===== src/rtl/pid_increment.sv =====
// Incremental (velocity-form) PID stage.
// Computes u(k) = u(k-1) + Q0*e(k) + Q1*e(k-1) + Q2*e(k-2) with one shared
// multiplier over three cycles, saturates to UW bits, and holds the result.
module pid_increment #(
  parameter logic signed [15:0] Q0   = 16'sd384,
  parameter logic signed [15:0] Q1   = -16'sd512,
  parameter logic signed [15:0] Q2   = 16'sd160,
  parameter int                 FRAC = 8,
  parameter int                 UW   = 12
) (
  input  logic                 clk,
  input  logic                 rst,
  input  logic                 start,
  input  logic signed [8:0]    ek,
  output logic signed [UW-1:0] uk,
  output logic                 done,
  output logic                 busy
);

  typedef enum logic [2:0] {IDLE, M0, M1, M2, SAT} state_t;

  // Output range limits, widened to the accumulator width for comparison.
  localparam logic signed [31:0] U_MAX = (32'sd1 <<< (UW - 1)) - 32'sd1;
  localparam logic signed [31:0] U_MIN = -(32'sd1 <<< (UW - 1));

  state_t                 state;
  state_t                 state_next;
  logic signed [8:0]      e0;
  logic signed [8:0]      e1;
  logic signed [8:0]      e2;
  logic signed [31:0]     acc;
  logic signed [UW-1:0]   u_prev;
  logic signed [15:0]     coef;
  logic signed [8:0]      opnd;
  logic signed [24:0]     prod;
  logic signed [31:0]     acc_shift;
  logic signed [UW-1:0]   sat_val;

  // Pick the coefficient/error pair for the shared multiplier by MAC step.
  // NOTE: every signal driven here gets a default first, so no path can
  // leave it unassigned and infer a latch.
  always_comb begin
    coef = Q0;
    opnd = e0;
    case (state)
      M1:      begin coef = Q1; opnd = e1; end
      M2:      begin coef = Q2; opnd = e2; end
      default: begin coef = Q0; opnd = e0; end
    endcase
  end

  // 16x9 signed product always fits in 25 bits, so no overflow here.
  assign prod      = 25'(coef) * 25'(opnd);

  // Arithmetic shift floors toward minus infinity, including negative sums.
  assign acc_shift = acc >>> FRAC;

  // Clamp the rescaled sum into the signed UW-bit output range.
  always_comb begin
    sat_val = acc_shift[UW-1:0];
    if (acc_shift > U_MAX) begin
      sat_val = U_MAX[UW-1:0];
    end else if (acc_shift < U_MIN) begin
      sat_val = U_MIN[UW-1:0];
    end
  end

  // State register with synchronous reset.
  // NOTE: sequential state uses non-blocking assignments so every register
  // samples its inputs from before the edge, regardless of block order.
  always_ff @(posedge clk) begin
    if (rst) begin
      state <= IDLE;
    end else begin
      state <= state_next;
    end
  end

  // Next-state sequencing: accept in IDLE, three MAC steps, then saturate.
  always_comb begin
    state_next = state;
    case (state)
      IDLE:    if (start) state_next = M0;
      M0:      state_next = M1;
      M1:      state_next = M2;
      M2:      state_next = SAT;
      SAT:     state_next = IDLE;
      default: state_next = IDLE;
    endcase
  end

  // Datapath: operand capture, accumulation, and history/output update.
  // History and u_prev change only in SAT, so an aborted run leaves no trace.
  always_ff @(posedge clk) begin
    if (rst) begin
      e0     <= '0;
      e1     <= '0;
      e2     <= '0;
      acc    <= '0;
      u_prev <= '0;
      uk     <= '0;
      done   <= 1'b0;
    end else begin
      done <= 1'b0;
      case (state)
        IDLE: begin
          if (start) begin
            e0  <= ek;
            acc <= 32'(u_prev) <<< FRAC;
          end
        end
        M0, M1, M2: begin
          acc <= acc + 32'(prod);
        end
        SAT: begin
          // Anti-windup: the stored previous output is the clamped value.
          uk     <= sat_val;
          u_prev <= sat_val;
          e2     <= e1;
          e1     <= e0;
          done   <= 1'b1;
        end
        default: ;
      endcase
    end
  end

  assign busy = (state != IDLE);

endmodule

===== config.mk =====
export PLATFORM = ihp-sg13g2
export DESIGN_NAME = pid_increment
export DESIGN_NICKNAME = d
export VERILOG_FILES = /design/src/rtl/pid_increment.sv
export SDC_FILE = /design/constraint.sdc
export NUM_CORES = 1
export LEC_CHECK = 0
export BUFFER_PORTS_ARGS = -buffer_cell sg13g2_buf_2
export CORE_ASPECT_RATIO = 0.75
export CORE_UTILIZATION = 43
export DETAILED_ROUTE_END_ITERATION = 10
export HOLD_SLACK_MARGIN = 0.03
export PLACE_DENSITY_LB_ADDON = 0.05
export SKIP_CTS_REPAIR_TIMING = 1
export SYNTH_ARGS = -nofsm -noshare
export SYNTH_HDL_FRONTEND = slang
export SYNTH_SLANG_ARGS = --single-unit

===== constraint.sdc =====
create_clock -name clk -period 3.05 [get_ports clk]
set_clock_uncertainty 0.1 [all_clocks]
set_input_delay 0.305 -clock clk [delete_from_list [all_inputs] [get_ports clk]]
set_output_delay 0.305 -clock clk [all_outputs]
set_load 0.005 [all_outputs]

==> impl_metrics.csv, run 1 <==
group,metric,value,unit
run_status,result_of_the_run,"finished, violations left",
run_status,failed_checks,"max-fanout violations, negative setup slack",
power,power_density,221.8,nW/um^2
clock_tree,cts_buffers,17,
final_layout,postLayoutCoreUtil,56.69,%
place,post-place-ws,-0.3580,ns
floorplan,core,30920,um^2
hold_path,worstHoldStart,"ek[1]",
logic_synthesis,ys_dominant_reg_cell,"dfrbpq_1",
routing,wirelength,34010,um
clock_tree,cts_root_buffer,"buf_8",
worst_setup_path,maximum_fanout_count_along_the_critical_path,6,
worst_setup_path,r2r_cells,24,
logic_synthesis,post_synthesis_register_bit_count,70,
floorplan,die-area,45350,um^2
routing,routed_via_density,5.766,
worst_setup_path,worst_case_register_to_register_setup_slack,-0.32,ns
place,io_buffer_count,25,
floorplan,design.portCount,26,
global_route,grt_pass1_vias,9051,
sta,unrepaired_setup_endpoints_after_global_routing,"yes",
sta,number_of_max_fanout_violations_in_the_final_report,1,
routing,metal4WireLength,762,um
power,p_leak,0.9017,uW
sta,max_slew.worst_pin.slew,0.5077,ns
floorplan,well_tap_count,0,
logic_synthesis,cell_with_the_most_instances_after_synthesis,"nand2_1",
worst_setup_path,timing.critical_path.cells,"buf_2 -> buf_1 -> buf_4 -> mux2_1 -> mux2_1 -> xor2_1 -> o21ai_1 -> xnor2_1 -> xnor2_1 -> buf_1 -> inv_1 -> a221oi_1 -> a221oi_1 -> a21o_2 -> nor3_2 -> nor4_2 -> a22oi_1 -> buf_2 -> buf_2 -> buf_8 -> nand2b_1 -> mux2_1 -> mux2_1 -> a21oi_1",
logic_synthesis,post_synth_inst_count,1098,
global_route,pin_count_of_the_biggest_net_entering_global_routing,17,
place,globalplace.congestion,0.4994,
clock_tree,cts_tree,"built",
clock_tree,tritoncts_num_sinks,70,
logic_synthesis,post_synth_most_frequent_cells,"nand2_1, nor2_1, a21oi_1",
worst_setup_path,cp_data_required_time,3.12,ns
sta,report.final.slew_viol_count,0,
global_route,overflow,0,
final_layout,final-instance-count-excl-fill,1514,
place,hpwl,27480,um
final_layout,nNetsFinal,1518,
routing,routed_wire_length_per_instance,22.47,um
routing,residual_antenna_violating_net_count_after_detailed_routing,0,
hold_path,hold-path-endpoint,"e0[1]",
sta,slew_headroom,79.75,%
routing,drt-pass1-iter-count,4,
logic_synthesis,synthesis.yosys.warnings,1,
logic_synthesis,avgSynthCellArea,12.36,um^2
routing,metal2Wirelength,16340,um
hold_path,min_path_cells,3,
floorplan,initial_utilization,43.90,%
worst_setup_path,timing.critical_path.from,"state[0]",
floorplan,placement_rows,40,
clock_tree,count_of_h_tree_levels_built_during_cts,4,
worst_setup_path,max_stage_delay,0.21,ns
worst_setup_path,timing.critical_path.max_delay_family,"compound AO/OA/AOI/OAI gates",
sta,max_freq,297.0,MHz
flow_run,cap_violations,0,
worst_setup_path,timing.critical_path.mode_cell,"mux2_1",
logic_synthesis,seq_area_frac_synth,25.27,%
power,irDropWorstVdd,10930,uV
place,dp_cells,1451,
global_route,antenna_found_initial,0,
worst_setup_path,start_kind,"flip-flop",
routing,drc,0,
worst_setup_path,r2r_endpoint,"acc[26]",
floorplan,floorplan.die.width,240.1,um
sta,hold_slack,0.07884,ns
sta,finalWorstPathRequiredPeriod,3.367,ns
routing,drt_first_iter_violations,379,
worst_setup_path,cell_type_of_the_slowest_stage_on_the_worst_timing_path,"a221oi_1",
global_route,grt_usage,10.09,%
sta,final_setup_violating_endpoints,10,
hold_path,hold_path.class,"input pin to flip-flop",
worst_setup_path,critical_path_class,"flip-flop to flip-flop",
routing,total_vias_in_the_final_route,8730,
logic_synthesis,syn_area,13570,um^2
final_layout,antenna_cells_inserted,0,
worst_setup_path,bufs_and_invs_on_worst_path,8,
final_layout,layout-drive-gt1-share,8.851,%
logic_synthesis,yosys-top-cells-area,"dfrbpq_1, xnor2_1, a21oi_1",
sta,hold_viol_final,0,
sta,fin_ws,-0.3171,ns
clock_tree,worst_skew_pair.late_latency,0.30,ns
worst_setup_path,timing.critical_path.arrival,3.44,ns
floorplan,fp.dieH,188.9,um
clock_tree,clkTransAtPathRegs,0.03,ns
routing,metal3RoutedLength,16910,um
logic_synthesis,ys_types,36,
worst_setup_path,timing.rr.start,"state[0]",
final_layout,fillCellCount,1885,
sta,fin_crit_sh,110.4,%
logic_synthesis,yosysTopAreaCell,"dfrbpq_1",
clock_tree,clockBufferDepth,2,
final_layout,area_growth_syn_to_fin,29.14,%
logic_synthesis,synth.top_cell.area_share,25.27,%
worst_setup_path,kind_of_end_point_of_the_critical_path,"flip-flop",
global_route,first_pass_grt_wire_length,54490,um
-- through the flow --
step | instance area, um^2 | total power, uW | setup TNS (ns)
global route | 17530 | 4104 | -5.895
global placement | 16290 | 2667 | -2.339
finish | 17530 | 3888 | -2.296
floorplan | 14100 | 2274 | -0.4075
CTS | 17100 | 3854 | -3.025
detailed placement | 16290 | 2679 | -2.749
-- state kept, by name (all words and copies together) (netlist names) --
name	flops
acc	27
u_prev	12
e0	9
e1	9
e2	9
state	3
done	1
-- power breakdown --
| part | switching [uW] | internal, uW |
|---|---|---|
| Combinational | 733 | 587 |
| Clock | 364 | 794 |
| Sequential | 67.7 | 1340 |
-- area by class of cell --
cell class | instances | area, um^2 | share of cell area [%]
multi-input combinational | 891 | 9214 | 52.57
inverter | 33 | 181.4 | 1.035
sequential | 70 | 3436 | 19.61
timing repair buffer | 423 | 3384 | 19.31
tie | 70 | 508.0 | 2.899
clock buffer | 17 | 749.3 | 4.275
clock inverter | 10 | 54.43 | 0.3106
-- worst register-to-register path, stage by stage, from the launching register on --
cell and delay (ns):
dfrbpq_2 0.20, buf_2 0.10, buf_1 0.10, buf_4 0.13, mux2_1 0.17, mux2_1 0.15
xor2_1 0.14, o21ai_1 0.16, xnor2_1 0.13, xnor2_1 0.17, buf_1 0.11, inv_1 0.03
a221oi_1 0.21, a221oi_1 0.16, a21o_2 0.19, nor3_2 0.11, nor4_2 0.06, a22oi_1 0.11
buf_2 0.13, buf_2 0.09, buf_8 0.07, nand2b_1 0.06, mux2_1 0.15, mux2_1 0.16
a21oi_1 0.07
-- cell usage in the layout (no fill, tap or decap), types with 17 or more instances in the layout --
cell type and n:
buf_1 344, buf_2 65, nor3_1 30, and2_1 29, dfrbpq_1 66, mux2_1 26, inv_1 42, nand2_1 126
a221oi_1 41, a21o_1 24, nand3_1 39, xor2_1 24, a21oi_1 99, o21ai_1 72, xnor2_1 73, nor2_1 102
buf_16 17, tiehi 70, a22oi_1 39, or2_1 23, nand2b_1 30
-- worst max-delay path by stage --
| stage | endpoint | slack (ns) | cells past startpoint |
|---|---|---|---|
| 6_report | acc[26] | -0.32 | 24 |
| 5_1_grt | acc[31] | -0.58 | 20 |
| 2_1_floorplan | acc[25] | -0.08 | 23 |
| 3_5_place_dp | acc[29] | -0.36 | 20 |
| 3_3_place_gp | acc[29] | -0.34 | 21 |
| 4_1_cts | acc[29] | -0.36 | 20 |
-- kinds of logic (layout without fill, tap and decap cells) --
kind of cell | count (synthesis) | in the layout | share of synthesized area (%)
simple gates | 485 | 485 | 31.30
buf+inv | 136 | 483 | 7.608
xor+xnor | 97 | 97 | 10.38
mux | 28 | 28 | 3.744
flops | 70 | 70 | 25.27
other cells | 1 | 70 | 0.05348
compound gates | 281 | 281 | 21.65
-- metal layers --
| metal | GRT usage, % | share of wire (%) | vias to the layer above |
|---|---|---|---|
| Metal3 | 18.49 | 50 | 153 |
| Metal2 | 22.14 | 48 | 3951 |
| Metal4 | 0 | 2.2 | 0 |
| Metal1 | - | - | 4626 |
| Metal5 | 0 | 0 | - |
Note: power is estimated with default switching activity, not from simulation.
==> run 2: changes to the inputs <==
Settings changed: CTS_BUF_LIST set to sg13g2_buf_8.
==> run 2 against run 1 <==
The flow still finishes with violations (max-fanout violations, negative setup slack); critical path depth did not move; critical endpoint unchanged; first-iteration DRC count rose by 14%; highest routed layer is now Metal5; sequential power barely moved; worst setup slack got worse by 0.0011 ns; sequential share of layout area rose by 0.36 points; cell area fell by 1.7%; largest cell class unchanged; clock power fell by 39%; global-route usage fell by 0.091 points.
==> impl_metrics.csv, run 2 (same netlist as run 1, synthesis figures left out) <==
group,metric,value,unit
floorplan,fp.dieH,188.9,um
final_layout,largest_register_ffs,27,
power,irDropWorstVdd,6850,uV
hold_path,worstHoldStart,"ek[1]",
clock_tree,worst_skew_pair.late_latency,0.24,ns
sta,hold_slack,0.1441,ns
floorplan,design.portCount,26,
sta,number_of_max_fanout_violations_in_the_final_report,1,
routing,drt-pass1-iter-count,4,
worst_setup_path,r2r_cells,24,
global_route,first_pass_grt_wire_length,54180,um
routing,metal4WireLength,801,um
power,p_leak,0.9100,uW
global_route,grt_pass1_vias,9057,
routing,residual_antenna_violating_net_count_after_detailed_routing,0,
clock_tree,cts_buffers,17,
sta,final_setup_violating_endpoints,10,
global_route,grt_usage,10.00,%
routing,drt_first_iter_violations,432,
routing,routed_via_density,5.774,
sta,finalWorstPathRequiredPeriod,3.368,ns
final_layout,layout-drive-gt1-share,9.235,%
sta,slew_headroom,79.92,%
clock_tree,cts_tree,"built",
hold_path,min_path_cells,3,
global_route,antenna_found_initial,0,
final_layout,top_regs,"acc (27), u_prev (12)",
routing,metal2Wirelength,16040,um
floorplan,well_tap_count,0,
worst_setup_path,maximum_fanout_count_along_the_critical_path,6,
final_layout,largest_register,"acc",
hold_path,hold_path.class,"input pin to flip-flop",
routing,wirelength,33740,um
clock_tree,cts_root_buffer,"buf_8",
place,globalplace.congestion,0.4994,
final_layout,area_growth_syn_to_fin,26.91,%
routing,total_vias_in_the_final_route,8754,
flow_run,cap_violations,0,
global_route,pin_count_of_the_biggest_net_entering_global_routing,17,
worst_setup_path,kind_of_end_point_of_the_critical_path,"flip-flop",
clock_tree,count_of_h_tree_levels_built_during_cts,4,
worst_setup_path,r2r_endpoint,"acc[26]",
worst_setup_path,timing.critical_path.arrival,3.38,ns
worst_setup_path,critical_path_class,"flip-flop to flip-flop",
routing,drc,0,
routing,routed_wire_length_per_instance,22.25,um
floorplan,core,30920,um^2
global_route,overflow,0,
worst_setup_path,cp_data_required_time,3.06,ns
floorplan,die-area,45350,um^2
sta,max_freq,296.9,MHz
run_status,failed_checks,"max-fanout violations, negative setup slack",
floorplan,initial_utilization,43.90,%
final_layout,layout_common_cells,"buf_1, nand2_1, nor2_1",
sta,setup-tns-final,-2.242,ns
power,power_density,199.7,nW/um^2
sta,max_slew.worst_pin.slew,0.5035,ns
worst_setup_path,worst_case_register_to_register_setup_slack,-0.32,ns
place,io_buffer_count,25,
final_layout,antenna_cells_inserted,0,
floorplan,floorplan.die.width,240.1,um
final_layout,nNetsFinal,1520,
sta,report.final.slew_viol_count,0,
floorplan,placement_rows,40,
sta,fin_ws,-0.3182,ns
clock_tree,tritoncts_num_sinks,70,
sta,fin_crit_sh,110.4,%
worst_setup_path,start_kind,"flip-flop",
routing,routed.top_layer,"Metal5",
clock_tree,clockBufferDepth,2,
run_status,result_of_the_run,"finished, violations left",
place,hpwl,27480,um
sta,unrepaired_setup_endpoints_after_global_routing,"yes",
routing,metal3RoutedLength,16830,um
sta,hold_viol_final,0,
clock_tree,clkTransAtPathRegs,0.03,ns
hold_path,hold-path-endpoint,"e0[1]",
worst_setup_path,timing.rr.start,"state[0]",
final_layout,final_common_cell,"buf_1",
==> run 2: critical path, stage by stage (launching register included) <==
cell      delay (ns)
dfrbpq_2        0.21
buf_2           0.09
buf_1           0.10
buf_4           0.12
mux2_1          0.17
mux2_1          0.15
xor2_1          0.15
o21ai_1         0.16
xnor2_1         0.13
xnor2_1         0.16
buf_1           0.11
inv_1           0.03
a221oi_1        0.21
a221oi_1        0.16
a21o_2          0.19
nor3_2          0.10
nor4_2          0.06
a22oi_1         0.11
buf_2           0.13
buf_2           0.09
buf_8           0.07
nand2b_1        0.06
mux2_1          0.15
mux2_1          0.16
a21oi_1         0.07
==> run 2: through the flow <==
stage	util (%)	power (uW)	cell area, um^2	instances	setup slack [ns]
2_1_floorplan	-	2274	14100	1167	-0.08125
3_3_place_gp	52.69	2667	16290	1451	-0.3402
3_5_place_dp	52.69	2679	16290	1451	-0.3580
4_1_cts	54.17	3402	16750	1478	-0.3777
5_1_grt	55.71	3654	17220	1516	-0.5626
6_report	55.71	3439	17220	1516	-0.3182
==> run 2: area by class of cell <==
type | instances | area (um^2)
Tie cell | 70 | 508.0
Sequential cell | 70 | 3438
Inverter | 33 | 181.4
Clock inverter | 10 | 54.43
Timing Repair Buffer | 425 | 3417
Multi-Input combinational cell | 891 | 9224
Fill cell | 1916 | 13690
Clock buffer | 17 | 401.0
==> run 2: report_power, final <==
part	total [uW]	switching [uW]	internal, uW
clock network	705	290	415
registers	1410	67.8	1340
logic	1330	732	593
total	3440	1090	2350
==> run 2: per-layer routing <==
layer	GRT usage, %	vias to the layer above
Metal1	-	4634
Metal3	18.34	152
Metal5	0.07640	-
Metal2	21.75	3964
Metal4	0.06757	4
==> run 2: how the worst max path moves through the flow <==
| stage | startpoint | endpoint | slack [ns] | cells after the start |
|---|---|---|---|---|
| global route | e1[3] | acc[31] | -0.56 | 20 |
| floorplan | state[1] | acc[25] | -0.08 | 23 |
| global placement | state[0] | acc[29] | -0.34 | 21 |
| finish | state[0] | acc[26] | -0.32 | 24 |
| detailed placement | state[0] | acc[29] | -0.36 | 20 |
| CTS | state[0] | acc[29] | -0.38 | 20 |
==> run 3: changes to the inputs <==
Settings changed: BUFFER_PORTS_ARGS -buffer_cell sg13g2_buf_2 to not set, DONT_BUFFER_PORTS set to 1.
==> run 3 against run 2 <==
The flow still finishes with violations (max-fanout violations, negative setup slack); cell area down 1.6%; routed wire length fell by 0.12%; die area is the same; clock power increased by 3.4%; count of clock-buffer cells in the layout unchanged; sequential cell count unchanged; cell count shrank 2.5%; sequential power about the same; non-clock buffer count is 38 lower; critical path type unchanged; critical endpoint is now acc[27]; largest cell class unchanged.
==> impl_metrics.csv, run 3 (same netlist as run 1, synthesis figures left out) <==
group,metric,value,unit
final_layout,layout-drive-gt1-share,8.051,%
routing,routed_wire_length_per_instance,22.80,um
sta,number_of_max_fanout_violations_in_the_final_report,1,
final_layout,antenna_cells_inserted,0,
floorplan,design.portCount,26,
sta,max_slew.worst_pin.slew,0.4658,ns
worst_setup_path,cp_data_required_time,3.06,ns
sta,fin_ws,-0.3645,ns
global_route,first_pass_grt_wire_length,53180,um
worst_setup_path,critical_path_class,"flip-flop to flip-flop",
floorplan,floorplan.die.width,240.1,um
power,irDropWorstVdd,10600,uV
place,globalplace.congestion,0.4837,
sta,hold_viol_final,0,
routing,total_vias_in_the_final_route,8504,
final_layout,area_growth_syn_to_fin,24.92,%
floorplan,fp.dieH,188.9,um
global_route,overflow,0,
hold_path,hold_path.class,"input pin to flip-flop",
final_layout,fillCellCount,1921,
final_layout,largest_register_ffs,27,
worst_setup_path,timing.critical_path.arrival,3.43,ns
floorplan,die-area,45350,um^2
global_route,pin_count_of_the_biggest_net_entering_global_routing,76,
routing,drt-pass1-iter-count,5,
final_layout,layout_common_cells,"buf_1, nand2_1, nor2_1",
flow_run,cap_violations,0,
clock_tree,clockBufferDepth,2,
clock_tree,cts_tree,"built",
run_status,result_of_the_run,"finished, violations left",
worst_setup_path,start_kind,"flip-flop",
final_layout,nNetsFinal,1482,
routing,drt_first_iter_violations,414,
clock_tree,cts_root_buffer,"buf_8",
sta,final_setup_violating_endpoints,12,
clock_tree,count_of_h_tree_levels_built_during_cts,4,
clock_tree,cts_buffers,17,
sta,slew_headroom,81.42,%
sta,setup-tns-final,-2.688,ns
floorplan,placement_rows,40,
routing,residual_antenna_violating_net_count_after_detailed_routing,0,
final_layout,top_regs,"acc (27), u_prev (12)",
final_layout,multiInputGateArea,9215,um^2
worst_setup_path,kind_of_end_point_of_the_critical_path,"flip-flop",
routing,routed_via_density,5.754,
sta,report.final.slew_viol_count,0,
final_layout,largest_register,"acc",
global_route,grt_usage,9.876,%
routing,metal2Wirelength,16430,um
sta,max_freq,292.9,MHz
routing,metal4WireLength,639,um
run_status,failed_checks,"max-fanout violations, negative setup slack",
global_route,grt_pass1_vias,8606,
final_layout,sequential_cell_area,3436,um^2
sta,unrepaired_setup_endpoints_after_global_routing,"yes",
final_layout,final_common_cell,"buf_1",
sta,fin_crit_sh,111.9,%
sta,finalWorstPathRequiredPeriod,3.414,ns
power,p_leak,0.9258,uW
final_layout,final_area,16950,um^2
clock_tree,worst_skew_pair.late_latency,0.24,ns
global_route,antenna_found_initial,0,
clock_tree,clkTransAtPathRegs,0.03,ns
floorplan,well_tap_count,0,
clock_tree,tritoncts_num_sinks,70,
routing,metal3RoutedLength,16630,um
place,io_buffer_count,0,
place,hpwl,26740,um
sta,hold_slack,0.04721,ns
floorplan,initial_utilization,43.90,%
floorplan,core,30920,um^2
worst_setup_path,maximum_fanout_count_along_the_critical_path,4,
power,total_power,3429,uW
place,area_after_dpl,16080,um^2
routing,wirelength,33700,um
power,power_density,202.3,nW/um^2
routing,drc,0,
-- run 3: cell types whose count changed in the layout (fill, tap and decap cells not counted), sizes merged --
cell | previous run | this run
buf | 442 | 401
dlygate4sd3 | 0 | 3
-- run 3: routing by layer --
metal / track usage, % / vias to the layer above / part of all wire [%]
Metal1: - / 4554 / -
Metal2: 22.08 / 3823 / 49
Metal3: 17.75 / 127 / 49
Metal4: 0.02896 / 0 / 1.9
Metal5: 0 / - / 0
-- run 3: worst paths after layout --
| check | startpoint | to | slack [ns] | cells past startpoint |
|---|---|---|---|---|
| worst min-delay path | rst | u_prev[2] | 0.05 | 1 |
| worst max register to register | state[0] | acc[27] | -0.36 | 23 |
| worst max-delay path | state[0] | acc[27] | -0.36 | 23 |
| worst min register to register | e2[2] | e2[2] | 0.24 | 2 |
-- run 3: report_power, final --
group	switching, uW	internal [uW]
sequential	66.1	1340
combinational	718	576
clock	312	416
-- run 3: layout make-up --
type | count | share of cell area (%)
Clock buffer | 17 | 2.365
Clock inverter | 10 | 0.3211
Sequential cell | 70 | 20.27
Timing Repair Buffer | 387 | 18.62
Multi-Input combinational cell | 891 | 54.36
Tie cell | 70 | 2.997
Inverter | 33 | 1.070
-- run 3: critical path, stage by stage, from the launching register on --
cell and delay [ns]:
dfrbpq_2 0.20, mux2_2 0.21, buf_8 0.09, buf_2 0.08, xnor2_1 0.12, buf_1 0.10, nor3_2 0.16, or2_1 0.13
nand3_1 0.12, and3_1 0.13, or3_1 0.17, and4_1 0.12, buf_2 0.09, nand3b_1 0.13, a221oi_1 0.14, a21o_1 0.16
nor3_2 0.05, nor4_2 0.17, buf_2 0.14, a21oi_2 0.06, a22oi_1 0.19, mux2_1 0.21, o21ai_1 0.14, a21oi_1 0.09
-- run 3: metrics by stage --
step / util [%] / setup WS (ns) / cells
after detailed placement: 52.02 / -0.3508 / 1421
final: 54.84 / -0.3645 / 1478
after global routing: 54.84 / -0.5284 / 1478
after CTS: 53.49 / -0.3668 / 1448
after global placement: 52.02 / -0.3484 / 1421
after floorplan: - / -0.08125 / 1167
